**config.mk**
```make
export PLATFORM = ihp-sg13g2
export DESIGN_NAME = bcd_serial_addsub_ctrl
export DESIGN_NICKNAME = d
export VERILOG_FILES = /design/src/rtl/bcd_serial_addsub_ctrl.sv
export SDC_FILE = /design/constraint.sdc
export NUM_CORES = 1
export LEC_CHECK = 0
export ABC_AREA = 1
export BUFFER_PORTS_ARGS = -buffer_cell sg13g2_buf_2
export CORE_AREA = 25 25 148 151
export DETAILED_ROUTE_END_ITERATION = 8
export DIE_AREA = 0 0 173 176
export GPL_TIMING_DRIVEN = 0
export PLACE_DENSITY = 0.62
export SLEW_MARGIN = 10
export SYNTH_ARGS = -nofsm -noshare
export SYNTH_HDL_FRONTEND = slang
export SYNTH_SLANG_ARGS = --single-unit
```
**constraint.sdc**
```tcl
create_clock -name clk -period 2.1 [get_ports clk]
set_clock_uncertainty 0.1 [all_clocks]
set_input_delay 0.315 -clock clk [delete_from_list [all_inputs] [get_ports clk]]
set_output_delay 0.315 -clock clk [all_outputs]
set_load 0.1 [all_outputs]
```
**src/rtl/bcd_serial_addsub_ctrl.sv**
```systemverilog
// Purpose : N-digit packed-BCD add/subtract sequencer that drives one shared digit adder, LSD first.
// Latency : DIGITS+1 cycles from the start cycle to done (2*DIGITS+1 for a negative sub with BCD_SIGNMAG_EN).
// Backpr. : start is accepted only in IDLE or DONE; a start while busy is dropped, nothing is queued.
//
// Ports:
//   clk, rst          rising-edge clock, synchronous active-high reset
//   start, op, a, b   request, 0=A+B / 1=A-B, packed BCD operands (digit 0 in [3:0])
//   busy, done        operation in progress, one-cycle completion pulse
//   result, cout      packed BCD result, final decimal carry (sub: 1 means A >= B)
//   neg, err          negative sub result, an operand digit was > 9
//
// Optional feature macro: BCD_SIGNMAG_EN -- recomplement a negative difference into its magnitude.
module bcd_serial_addsub_ctrl #(
   parameter int DIGITS = 4
) (
   input  logic                clk,
   input  logic                rst,
   input  logic                start,
   input  logic                op,
   input  logic [4*DIGITS-1:0] a,
   input  logic [4*DIGITS-1:0] b,
   output logic                busy,
   output logic                done,
   output logic [4*DIGITS-1:0] result,
   output logic                cout,
   output logic                neg,
   output logic                err
);

   localparam int IW = $clog2(DIGITS);

`ifdef BCD_SIGNMAG_EN
   typedef enum logic [1:0] {S_IDLE = 2'd0, S_ADD = 2'd1, S_FIX = 2'd2, S_DONE = 2'd3} state_t;
`else
   typedef enum logic [1:0] {S_IDLE = 2'd0, S_ADD = 2'd1, S_DONE = 2'd3} state_t;
`endif

   state_t              state, state_nxt;
   logic [4*DIGITS-1:0] a_q, b_q, result_q;
   logic                op_q, carry, cout_q, neg_q, err_q;
   logic [IW-1:0]       idx;

   logic                accept, in_bad, last;
   logic [3:0]          dig_a, dig_b, dsum;
   logic [4:0]          bin;
   logic                dcarry;

   assign accept = start && (state == S_IDLE || state == S_DONE);
   assign last   = (idx == IW'(DIGITS - 1));

   // Any digit of either incoming operand above 9 rejects the whole request.
   always_comb begin
      in_bad = 1'b0;
      for (int i = 0; i < DIGITS; i++) begin
         if (a[4*i +: 4] > 4'd9 || b[4*i +: 4] > 4'd9) in_bad = 1'b1;
      end
   end

   // Shared digit adder. Subtraction feeds the 9's complement of B; the
   // recomplement pass feeds 9 - result digit against zero. The carry out of
   // the +6 correction is intentionally dropped by the 4-bit add.
   always_comb begin
      dig_a = a_q[4*idx +: 4];
      dig_b = op_q ? (4'd9 - b_q[4*idx +: 4]) : b_q[4*idx +: 4];
`ifdef BCD_SIGNMAG_EN
      if (state == S_FIX) begin
         dig_a = 4'd9 - result_q[4*idx +: 4];
         dig_b = 4'd0;
      end
`endif
      bin    = {1'b0, dig_a} + {1'b0, dig_b} + {4'b0000, carry};
      dcarry = 1'b0;
      dsum   = bin[3:0];
      if (bin > 5'd9) begin
         dsum   = bin[3:0] + 4'd6;
         dcarry = 1'b1;
      end
   end

   // State register
   always_ff @(posedge clk) begin
      if (rst) state <= S_IDLE;
      else     state <= state_nxt;
   end

   // Next-state logic
   always_comb begin
      state_nxt = state;
      case (state)
         S_IDLE, S_DONE: begin
            if (accept) state_nxt = in_bad ? S_DONE : S_ADD;
            else        state_nxt = S_IDLE;
         end
         S_ADD: begin
            if (last) begin
               state_nxt = S_DONE;
`ifdef BCD_SIGNMAG_EN
               if (op_q && !dcarry) state_nxt = S_FIX;
`endif
            end
         end
`ifdef BCD_SIGNMAG_EN
         S_FIX: begin
            if (last) state_nxt = S_DONE;
         end
`endif
         default: state_nxt = S_IDLE;
      endcase
   end

   // Output logic
   always_comb begin
      busy = 1'b0;
      done = 1'b0;
      case (state)
         S_ADD:   busy = 1'b1;
`ifdef BCD_SIGNMAG_EN
         S_FIX:   busy = 1'b1;
`endif
         S_DONE:  done = 1'b1;
         default: ;
      endcase
   end

   assign result = result_q;
   assign cout   = cout_q;
   assign neg    = neg_q;
   assign err    = err_q;

   // Operand latch, digit index, carry chain and result registers.
   always_ff @(posedge clk) begin
      if (rst) begin
         a_q      <= '0;
         b_q      <= '0;
         op_q     <= 1'b0;
         idx      <= '0;
         carry    <= 1'b0;
         result_q <= '0;
         cout_q   <= 1'b0;
         neg_q    <= 1'b0;
         err_q    <= 1'b0;
      end else if (accept) begin
         a_q      <= a;
         b_q      <= b;
         op_q     <= op;
         idx      <= '0;
         carry    <= op;          // +1 turns the 9's complement into the 10's complement
         result_q <= '0;
         cout_q   <= 1'b0;
         neg_q    <= 1'b0;
         err_q    <= in_bad;
      end else if (state == S_ADD) begin
         result_q[4*idx +: 4] <= dsum;
         if (last) begin
            idx    <= '0;
            carry  <= op_q & ~dcarry;   // recomplement pass starts with carry-in 1
            cout_q <= dcarry;
            neg_q  <= op_q & ~dcarry;
         end else begin
            idx   <= idx + 1'b1;
            carry <= dcarry;
         end
      end
`ifdef BCD_SIGNMAG_EN
      else if (state == S_FIX) begin
         result_q[4*idx +: 4] <= dsum;
         if (last) begin
            idx   <= '0;
            carry <= 1'b0;
         end else begin
            idx   <= idx + 1'b1;
            carry <= dcarry;
         end
      end
`endif
   end

endmodule

```
Word-level counts from Yosys, hierarchy flattened
Cells that the tools add are included.
- register bits after elaboration: 57
- bits of input ports: 36
- output and inout bits: 21
- word-level logic and storage cells: 64
- add/subtract/negate cells: 6
- magnitude comparators: 9
- equal/unequal tests: 4
- shift operators: 4
- muxes and demuxes: 18
- bitwise operators: 2
- reduce and logical (&&, ||, !) cells: 11
- operator list (operator ; number):
    $neg A4 Y34 ; 1
    $shift A4 B34 Y16 const A ; 1
    $shiftx A4 B34 Y16 ; 1
    $gt A4 B4 Y1 const B ; 8
    $shiftx A16 B5 Y4 ; 2
    $bwmux W16 ; 1
    $mux W1 ; 10
    $mux W2 ; 4
    $mux W4 ; 2
    $add A4 B4 Y5 ; 1
    $add A5 B1 Y5 ; 1
    $gt A5 B4 Y1 const B ; 1
    $logic_or A1 B1 Y1 ; 5
    $add A4 B3 Y4 const B ; 1
    $eq A2 B2 Y1 const B ; 2
    $pmux W2 S2 ; 1
    $reduce_or A2 Y1 ; 2
    $sub A4 B4 Y4 const A ; 1
    $add A2 B1 Y2 const B ; 1
    $eq A2 B1 Y1 const B ; 1
    $logic_not A2 Y1 ; 1
    $ne A2 B2 Y1 const B ; 1
    $reduce_and A2 Y1 ; 1
    $reduce_bool A2 Y1 ; 1
    other kinds (3) ; 3

Logic depth before layout (Yosys ltp)
Gate-level depths: netlist (run 1).
- depth after elaboration: 12
- gate-level depth with buffers: 21

Worst setup path after synthesis (run 1)
OpenSTA, ideal clock, no wires.
- path kind: reg-to-reg
- start: register state[0]
- end: register cout_q, in the netlist cout
- setup time: 0.127 ns
- arrival time: 1.708 ns
- required time: 1.873 ns
- setup slack: 0.165 ns
- stages on the path, launching flop included: 9
- path buffers: 0
- clock period less this slack: 1.935 ns
- cell sequence: dfrbpq_1 -> inv_1 -> nor2_1 -> nor2_1 -> nor2_1 -> inv_1 -> nor2_1 -> inv_1 -> o21ai_1
- cells in the longest elaborated chain, start to end: 4
- ends and longest elaborated chain (item ; line ; text):
    start, declared ; 38 ; state_t state, state_nxt;
    start signal, assigned ; 83 ; else state <= state_nxt;
    $eq A2 B2 Y1 or $logic_not A2 Y1 (tied branches) ; 48 ; assign accept = start && (state == S_IDLE || state == S_DONE);
    $logic_or A1 B1 Y1 ; 48 ;
    $logic_and A1 B1 Y1 ; 48 ;
    $reduce_or A2 Y1 (no source line) ; -- ;
    end signal, assigned ; 157 ; cout_q <= dcarry;
    end, declared ; 40 ; logic op_q, carry, cout_q, neg_q, err_q;
Several ways; a longest one is shown, not always the timed one.
A chain may end at the register's enable or synchronous reset.

Worst setup path in the final report (run 1)
- start: register idx[0]
- end: register result_q[13], in the netlist result[13]
- cells in the longest elaborated chain, start to end: 9
- ends and longest elaborated chain (item ; line ; text):
    start, declared ; 41 ; logic [IW-1:0] idx;
    start signal, assigned ; 160 ; idx <= idx + 1'b1;
    $shiftx A16 B5 Y4 ; 64 ; dig_b = op_q ? (4'd9 - b_q[4*idx +: 4]) : b_q[4*idx +: 4];
    $sub A4 B4 Y4 ; 64 ;
    $mux W4 ; 64 ;
    $add A4 B4 Y5 ; 71 ; bin = {1'b0, dig_a} + {1'b0, dig_b} + {4'b0000, carry};
    $add A5 B1 Y5 ; 71 ;
    $add A4 B3 Y4 or $gt A5 B4 Y1 (tied branches) ; 75, 74 ;
    $mux W4 ; 74 ; if (bin > 5'd9) begin
    $shiftx A4 B34 Y16 ; 153 ; result_q[4*idx +: 4] <= dsum;
    $bwmux W16 * ; 153 ;
    end signal, assigned by index ; 153 ;
    end, declared ; 39 ; logic [4*DIGITS-1:0] a_q, b_q, result_q;
Every way passes the cells marked *; elsewhere a longest branch is shown, timed or not.

==> impl_metrics.env, run 1 <==
export IMPL_num_vias=2538
export IMPL_hold_buffers=0
export IMPL_stdcell_count=504
export IMPL_yosys_warnings=1
export IMPL_htreeDepth=4
export IMPL_fmax_ghz=0.511
export IMPL_hold_end="state[0]"
export IMPL_end_kind="register"
export IMPL_grt_pass1_wl_mm=16.8
export IMPL_grt_max_degree=17
export IMPL_antenna_found_initial=0
export IMPL_worstRegToRegCells=14
export IMPL_cts_tree="built"
export IMPL_use_metal3=0.0872
export IMPL_synth_area_um2=5170
export IMPL_crit_arrival_ps=2050
export IMPL_drc=0
export IMPL_routed_wl_metal4_um=95
export IMPL_max_slew_margin_rel=0.857
export IMPL_die_w_um=173
export IMPL_port_buffers=56
export IMPL_maxSlewViolCount=0
export IMPL_drive_gt1_frac=0.194
export IMPL_worstMarginPinSlew_ps=359
export IMPL_path_class="register to register"
export IMPL_nNetsFinal=535
export IMPL_gr_usage_metal4=0
export IMPL_syn_inst=345
export IMPL_grt_overflow=0
export IMPL_initial_core_util=0.349
export IMPL_drt_pass1_iterations=4
export IMPL_ir_worst_vdd_uv=6350
export IMPL_critPathLaunchType="register"
export IMPL_synth_seq_cells=57
export IMPL_grtUsageTotal=0.0498
export IMPL_yosysUniqueCellTypes=23
export IMPL_dr_wl_metal3_mm=5.30
export IMPL_cellPowerDensity_nw_per_um2=419
export IMPL_worstPathRequired_ps=2200
export IMPL_area_delta_synth_final_pct=29.7
export IMPL_status="complete, but fails checks"
export IMPL_fin_setup_tns_ps=0
export IMPL_rr_endpoint="result[13]"
export IMPL_worstSkewPairLatency_ps=330
export IMPL_finalHoldViolCount=0
export IMPL_cts_buffers=17
export IMPL_cts_root_buf="buf_4"
export IMPL_place_gp_congestion=0.502
export IMPL_fanout_violations=1
export IMPL_setup_violations=0
export IMPL_first_iter_violations=91
export IMPL_fin_crit_ps=1960
export IMPL_dpl_hpwl_mm=8.68
export IMPL_r2r_slack_ps=140
export IMPL_num_io_pins=57
export IMPL_violations="fanout limit"
export IMPL_via_per_inst=5.04
export IMPL_avgSynthCellArea_um2=15.0
export IMPL_grt_pass1_vias=2666
export IMPL_wl_per_cell_um=21.8
export IMPL_min_path_type="input port to register"
export IMPL_taps=0
export IMPL_min_delay_start="rst"
export IMPL_fin_crit_sh=0.932
export IMPL_cap_violations=0
export IMPL_dieArea_um2=30400
export IMPL_drt_wl_total_mm=11.0
export IMPL_path_clk_slew_ps=30
export IMPL_p_leak_nw=530
export IMPL_globalRoutemetal2Util=0.115
export IMPL_dieHeight_um=176
export IMPL_cts_buffer_depth=2
export IMPL_row_count=32
export IMPL_cts_sinks=57
export IMPL_core_area_um2=14800
export IMPL_busiest_layer="Metal2"
export IMPL_metal2Wirelength_mm=5.58
export IMPL_crit_fanout=8
export IMPL_ant_nets=0
export IMPL_seq_area_frac_synth=0.540
export IMPL_dpl_cell_count=466
export IMPL_n_antenna_cell=0
export IMPL_rr_startpoint="idx[0]"
export IMPL_min_path_cells=2
-- state kept, by name (all words and copies together) (netlist names) --
| register | flops |
|---|---|
| a_q | 16 |
| neg | 1 |
| carry | 1 |
| op_q | 1 |
| cout | 1 |
| idx | 2 |
| result | 16 |
| b_q | 16 |
| err | 1 |
| state | 2 |
-- timing repair --
action                     CTS  global route
pin swaps                    5             8
gates resized for setup      2             7
setup buffers                8             7
setup endpoints to repair   13            13
-- layout make-up --
| cell class | instances | area (µm²) |
|---|---|---|
| repair buffers | 80 | 728 |
| multi-input cells | 223 | 1970 |
| tie cells | 57 | 414 |
| flip-flops and latches | 57 | 2800 |
| inverters | 56 | 312 |
| fillers | 945 | 8100 |
| clock buffers | 17 | 392 |
| clock inverters | 7 | 38.1 |
| plain buffers | 7 | 50.8 |
-- cells in the mapped netlist, drive strengths merged --
library cell | instances | area share
a22oi | 9 | 0.019
nand2 | 76 | 0.11
inv | 56 | 0.060
xor2 | 3 | 0.0084
and2 | 1 | 0.0018
nor2b | 7 | 0.012
dfrbpq | 57 | 0.54
buf | 8 | 0.019
a221oi | 1 | 0.0028
tiehi | 1 | 0.0014
nand2b | 3 | 0.0053
nor2 | 23 | 0.035
nand4 | 2 | 0.0042
a21o | 1 | 0.0025
xnor2 | 6 | 0.017
nand3 | 7 | 0.012
a21oi | 16 | 0.028
o21ai | 66 | 0.12
nor3 | 2 | 0.0035
-- critical path, stage by stage, from the launching register on --
cell and delay [ps]:
dfrbpq_2 200, buf_16 90, nor2_2 140, buf_2 120, a22oi_1 80, and2_2 110, xor2_1 130, xnor2_1 150
xor2_1 170, nand2_2 90, nand3_1 70, nand2_2 80, xor2_1 100, buf_2 110, o21ai_1 80
-- worst max path at each step --
stage / cells past startpoint / slack (ps) / end / startpoint
after global routing: 14 / -0.3 / result[13] / idx[0]
after floorplan: 8 / 160 / cout / state[0]
after detailed placement: 14 / -130 / result[9] / idx[0]
final: 14 / 140 / result[13] / idx[0]
after global placement: 14 / 90 / result[9] / idx[1]
after CTS: 16 / 20 / result[13] / idx[0]
-- cells by family (layout without fill, tap and decap cells) --
kind of cell / Yosys count / after routing / share of synthesized area
other: 1 / 57 / 0.00140
and+or+nand+nor: 121 / 121 / 0.186
DFF: 57 / 57 / 0.540
buffers and inverters: 64 / 167 / 0.0790
xor gates and xnor gates: 9 / 9 / 0.0253
AOI/OAI and AO/OA: 93 / 93 / 0.168
-- layer usage --
layer,share of wire,up-vias
Metal2,0.51,1102
Metal5,0,-
Metal3,0.48,23
Metal4,0.0087,0
Metal1,-,1413
-- where the power goes --
group,total [W],internal [W],switching (W)
sequential,0.00157,0.00154,0.0000205
combinational,0.000331,0.000116,0.000215
clock,0.000912,0.000583,0.000329
total,0.00281,0.00224,0.000564
-- cell usage in the layout (no fill, tap or decap), types with 9 or more instances in the layout --
cell type,count
tiehi,57
nor2_1,19
buf_2,60
buf_8,16
inv_1,59
nand2_1,68
o21ai_1,66
buf_1,26
a22oi_1,9
dfrbpq_1,55
a21oi_1,15
-- stage by stage --
stage                     cell area (µm²)   util  hold slack (ps)  total power [W]  setup slack (ps)
after floorplan                      5580      -              176          0.00179               165
after global placement               6080  0.411              178          0.00188              85.2
after detailed placement             6150  0.415              182          0.00189              -134
after CTS                            6650  0.449             23.7          0.00282              16.0
after global routing                 6700  0.453             15.8          0.00293            -0.268
final                                6700  0.453             34.5          0.00281               143
Note: power is estimated with default switching activity, not from simulation.
==> run 2, diff against run 1 <==
CORE_AREA = 25 25 128 131   (was 25 25 148 151)
DIE_AREA = 0 0 153 156   (was 0 0 173 176)
PLACE_DENSITY = 0.81   (was 0.62)
==> run 2 against run 1 <==
Effect of this change:
- the flow still finishes with violations (fanout limit)
- non-clock buffer count increased by 11
- maximum frequency decreased by 4.7%
- die area decreased by 22%
- combinational power increased by 6.3%
- sequential power about the same
- setup slack got worse by 97 ps
- register-to-register slack got worse by 97 ps
- critical path type unchanged
- highest routed layer unchanged
==> impl_metrics.env, run 2 (synthesis gave the netlist of run 1 again) <==
export IMPL_final_common_cell="nand2_1"
export IMPL_cts_tree="built"
export IMPL_rr_endpoint="result[2]"
export IMPL_end_kind="register"
export IMPL_grt_max_degree=17
export IMPL_cts_buffer_depth=2
export IMPL_place_gp_congestion=0.520
export IMPL_port_buffers=56
export IMPL_grt_pass1_wl_mm=16.0
export IMPL_initial_core_util=0.495
export IMPL_row_count=27
export IMPL_fin_ws_ps=45.4
export IMPL_dp_slack_ps=-125
export IMPL_crit_path_top_delay_cell="dfrbpq_2"
export IMPL_ant_nets=0
export IMPL_antenna_found_initial=0
export IMPL_setup_violations=0
export IMPL_htreeDepth=4
export IMPL_grt_pass1_vias=2628
export IMPL_n_antenna_cell=0
export IMPL_crit_path_max_incr_delay_ps=200
export IMPL_die_w_um=153
export IMPL_crit_fanout=8
export IMPL_path_clk_slew_ps=30
export IMPL_finalHoldViolCount=0
export IMPL_maxSlewViolCount=0
export IMPL_final_area_um2=6810
export IMPL_cts_root_buf="buf_4"
export IMPL_placed_area_um2=6150
export IMPL_min_delay_start="rst"
export IMPL_worstMarginPinSlew_ps=331
export IMPL_hold_end="state[0]"
export IMPL_ir_worst_vdd_uv=5840
export IMPL_fanout_violations=1
export IMPL_wl_per_cell_um=20.8
export IMPL_nNetsFinal=546
export IMPL_max_slew_margin_rel=0.868
export IMPL_final_cell_mix="nand2_1 (67), o21ai_1 (66), buf_2 (60)"
export IMPL_dieArea_um2=23900
export IMPL_via_per_inst=5.11
export IMPL_worstSkewPairLatency_ps=330
export IMPL_min_path_type="input port to register"
export IMPL_worstRegToRegCells=19
export IMPL_first_iter_violations=173
export IMPL_r2r_slack_ps=50
export IMPL_crit_start="idx[0]"
export IMPL_taps=0
export IMPL_cp_cell_sequence="buf_16 -> buf_4 -> nand2_2 -> buf_2 -> o21ai_1 -> nor2_2 -> nand3_1 -> a21oi_2 -> buf_1 -> o21ai_1 -> nand2_1 -> nand3_1 -> nand3_1 -> nand2_2 -> nand2_1 -> nand2_1 -> nand2_2 -> nor2b_1 -> nor2_1"
export IMPL_fin_setup_tns_ps=0
export IMPL_drt_pass1_iterations=4
export IMPL_dpl_hpwl_mm=8.19
export IMPL_rr_startpoint="idx[0]"
export IMPL_fin_util=0.653
export IMPL_violations="fanout limit"
export IMPL_drive_gt1_frac=0.204
export IMPL_holdWs_ps=33.0
export IMPL_worstPathRequired_ps=2210
export IMPL_fmax_ghz=0.487
export IMPL_core_area_um2=10400
export IMPL_crit_arrival_ps=2160
export IMPL_drc=0
export IMPL_num_vias=2630
export IMPL_grt_overflow=0
export IMPL_min_path_cells=2
export IMPL_fin_crit_ps=2050
export IMPL_status="complete, but fails checks"
export IMPL_num_io_pins=57
export IMPL_grtUsageTotal=0.0605
export IMPL_area_delta_synth_final_pct=31.8
export IMPL_cts_buffers=17
export IMPL_cellPowerDensity_nw_per_um2=413
export IMPL_cap_violations=0
export IMPL_critPathLaunchType="register"
export IMPL_drt_wl_total_mm=10.7
export IMPL_dieHeight_um=156
export IMPL_path_class="register to register"
export IMPL_fin_crit_sh=0.978
export IMPL_cts_sinks=57
export IMPL_p_leak_nw=262
run 2: stage by stage:
stage,cells,total power [W]
after detailed placement,466,0.00188
after CTS,497,0.00278
after global routing,515,0.00292
final,515,0.00281
after global placement,457,0.00187
after floorplan,401,0.00179
run 2: routing by layer:
| metal | vias to the layer above | GRT usage | wire, µm |
|---|---|---|---|
| Metal4 | 0 | 0 | 323 |
| Metal1 | 1439 | - | - |
| Metal2 | 1130 | 0.146 | 5630 |
| Metal5 | - | 0 | 0 |
| Metal3 | 61 | 0.101 | 4770 |
run 2: worst max path at each step:
stage / to / cells past startpoint
floorplan: cout / 8
global placement: result[9] / 14
detailed placement: result[5] / 14
CTS: result[5] / 15
global route: result[10] / 19
finish: result[2] / 19
run 2: worst max-delay path, delay by kind of cell, from the launching register on:
| family | cells | cell delay (ps) |
|---|---|---|
| compound gates | 3 | 330 |
| buf+inv | 4 | 370 |
| flops | 1 | 200 |
| simple gates | 12 | 960 |
run 2: where the power goes:
group | switching (W) | internal (W)
Clock | 0.000316 | 0.000582
Combinational | 0.000226 | 0.000126
Sequential | 0.0000197 | 0.00154
run 2: timing repair:
item,in CTS,in global routing
resized for setup,2,13
hold buffers,0,0
pin swaps,2,17
setup buffers,7,18
endpoints found under the setup margin,12,14
run 2: cell type report:
class                           count  area (µm²)
Fill cell                         541        3620
Clock inverter                      7        38.1
Sequential cell                    57        2800
Clock buffer                       17         392
Tie cell                           57         414
Buffer                              8        96.2
Multi-Input combinational cell    223        1990
Inverter                           56         314
Timing Repair Buffer               90         769
==> run 3, diff against run 2 <==
SETUP_SLACK_MARGIN = 0.1   (was not set)
==> run 3 against run 2 <==
Effect of this change:
- the flow still finishes with violations (fanout limit)
- combinational power is 5% higher
- routed wire length increased by 2.7%
- hold slack gained 4.0 ps
- setup slack improved by 12 ps
- critical path depth is 4 lower
- final cell count increased by 0.78%
- maximum frequency rose by 0.58%
- register-to-register slack is essentially flat
- total power grew 0.65%
- highest routed layer is now Metal5
==> impl_metrics.env, run 3 (synthesis gave the netlist of run 1 again) <==
export IMPL_cts_root_buf="buf_4"
export IMPL_cp_cell_sequence="buf_16 -> buf_16 -> nand2_2 -> inv_2 -> a221oi_1 -> xnor2_1 -> buf_1 -> o21ai_1 -> nand2_1 -> nand3_1 -> nand3_1 -> nand2_2 -> xor2_1 -> buf_2 -> a21oi_2"
export IMPL_area_delta_synth_final_pct=33.2
export IMPL_htreeDepth=4
export IMPL_ir_worst_vdd_uv=5760
export IMPL_fin_crit_ps=2040
export IMPL_grt_pass1_wl_mm=16.3
export IMPL_grtUsageTotal=0.0620
export IMPL_num_io_pins=57
export IMPL_finalHoldViolCount=0
export IMPL_place_gp_congestion=0.520
export IMPL_crit_arrival_ps=2130
export IMPL_path_clk_slew_ps=30
export IMPL_grt_overflow=0
export IMPL_via_per_inst=5.16
export IMPL_worstMarginPinSlew_ps=341
export IMPL_cts_sinks=57
export IMPL_path_class="register to register"
export IMPL_row_count=27
export IMPL_crit_path_top_delay_cell="a221oi_1"
export IMPL_cap_violations=0
export IMPL_cellPowerDensity_nw_per_um2=411
export IMPL_crit_path_max_incr_delay_ps=230
export IMPL_taps=0
export IMPL_final_common_cell="o21ai_1"
export IMPL_worstRegToRegCells=15
export IMPL_routed_top_layer="Metal5"
export IMPL_port_buffers=56
export IMPL_crit_fanout=8
export IMPL_seqPwrFrac=0.552
export IMPL_num_vias=2677
export IMPL_nNetsFinal=550
export IMPL_initial_core_util=0.495
export IMPL_stdcell_count=519
export IMPL_maxSlewViolCount=0
export IMPL_setup_violations=0
export IMPL_final_cell_mix="o21ai_1 (66), nand2_1 (65), buf_2 (61)"
export IMPL_grt_max_degree=17
export IMPL_cts_buffers=17
export IMPL_cts_tree="built"
export IMPL_clkPwrFrac=0.317
export IMPL_drc=0
export IMPL_drive_gt1_frac=0.212
export IMPL_min_delay_start="rst"
export IMPL_power_switching_w=0.000571
export IMPL_status="complete, but fails checks"
export IMPL_routed_wl_metal4_um=585
export IMPL_die_w_um=153
export IMPL_worstSkewPairLatency_ps=330
export IMPL_first_iter_violations=190
export IMPL_p_sw_frac=0.202
export IMPL_dieHeight_um=156
export IMPL_dr_wl_metal3_mm=4.76
export IMPL_violations="fanout limit"
export IMPL_n_antenna_cell=0
export IMPL_dpl_cell_count=466
export IMPL_min_path_cells=2
export IMPL_rsz0062_at_grt="true"
export IMPL_drt_wl_total_mm=11.0
export IMPL_p_leak_nw=259
export IMPL_final_area_um2=6890
export IMPL_p_comb_frac=0.131
export IMPL_placed_area_um2=6150
export IMPL_rr_startpoint="idx[0]"
export IMPL_fanout_violations=1
export IMPL_end_kind="register"
export IMPL_max_slew_margin_rel=0.864
export IMPL_fin_crit_sh=0.973
export IMPL_internal_power_w=0.00226
export IMPL_metal2Wirelength_mm=5.64
export IMPL_cts_buffer_depth=2
export IMPL_core_area_um2=10400
export IMPL_wl_per_cell_um=21.2
export IMPL_ant_nets=0
export IMPL_fin_util=0.660
export IMPL_antenna_found_initial=0
export IMPL_critPathLaunchType="register"
export IMPL_crit_start="idx[0]"
export IMPL_grt_pass1_vias=2668
export IMPL_holdWs_ps=37.0
export IMPL_dpl_hpwl_mm=8.19
export IMPL_r2r_slack_ps=60
export IMPL_min_path_type="input port to register"
export IMPL_dieArea_um2=23900
export IMPL_drt_pass1_iterations=4
export IMPL_worstPathRequired_ps=2190
export IMPL_fmax_ghz=0.490
run 3: power by group through the flow:
| stage | clock, W | combinational, W | sequential [W] |
|---|---|---|---|
| final | 0.000899 | 0.000370 | 0.00156 |
| after global routing | 0.000970 | 0.000408 | 0.00157 |
| after CTS | 0.000912 | 0.000327 | 0.00156 |
| after detailed placement | 0 | 0.000304 | 0.00158 |
| after global placement | 0 | 0.000291 | 0.00158 |
| after floorplan | 0 | 0.000186 | 0.00160 |
run 3: worst paths after layout:
| path | to |
|---|---|
| max reg2reg | result[1] |
| min reg2reg | result[14] |
| min | state[0] |
| max | result[1] |
run 3: critical path, delay by kind of cell (launching register included):
kind	cells	cell delay, ps
XOR/XNOR	2	280
buffers and inverters	5	440
flip-flops	1	190
AO/OA/AOI/OAI	3	390
AND/OR/NAND/NOR	5	500
run 3: through the flow:
stage / setup TNS (ps) / power [W] / setup WS (ps)
CTS: 0 / 0.00280 / 101
floorplan: 0 / 0.00179 / 165
finish: 0 / 0.00283 / 57.2
global route: -1020 / 0.00295 / -120
global placement: 0 / 0.00187 / 154
detailed placement: -670 / 0.00188 / -125
run 3: final cells by class:
class                      count  area [µm²]
timing repair buffer          94         831
sequential                    57        2800
clock buffer                  17         392
tie                           57         414
fill                         534        3550
inverter                      56         316
clock inverter                 7        38.1
buffer                         8        96.2
multi-input combinational    223        2000
run 3: layer usage:
metal / vias up / global-route usage
Metal1: 1443 / -
Metal2: 1157 / 0.154
Metal3: 74 / 0.101
Metal4: 3 / 0
Metal5: - / 0
run 3: what timing repair did:
item                                    4_1_cts  5_1_grt
endpoints found under the setup margin       15       15
setup buffers                                16       13
pin swaps                                    10       17
gates resized for setup                       6       16
hold buffers                                  0        0
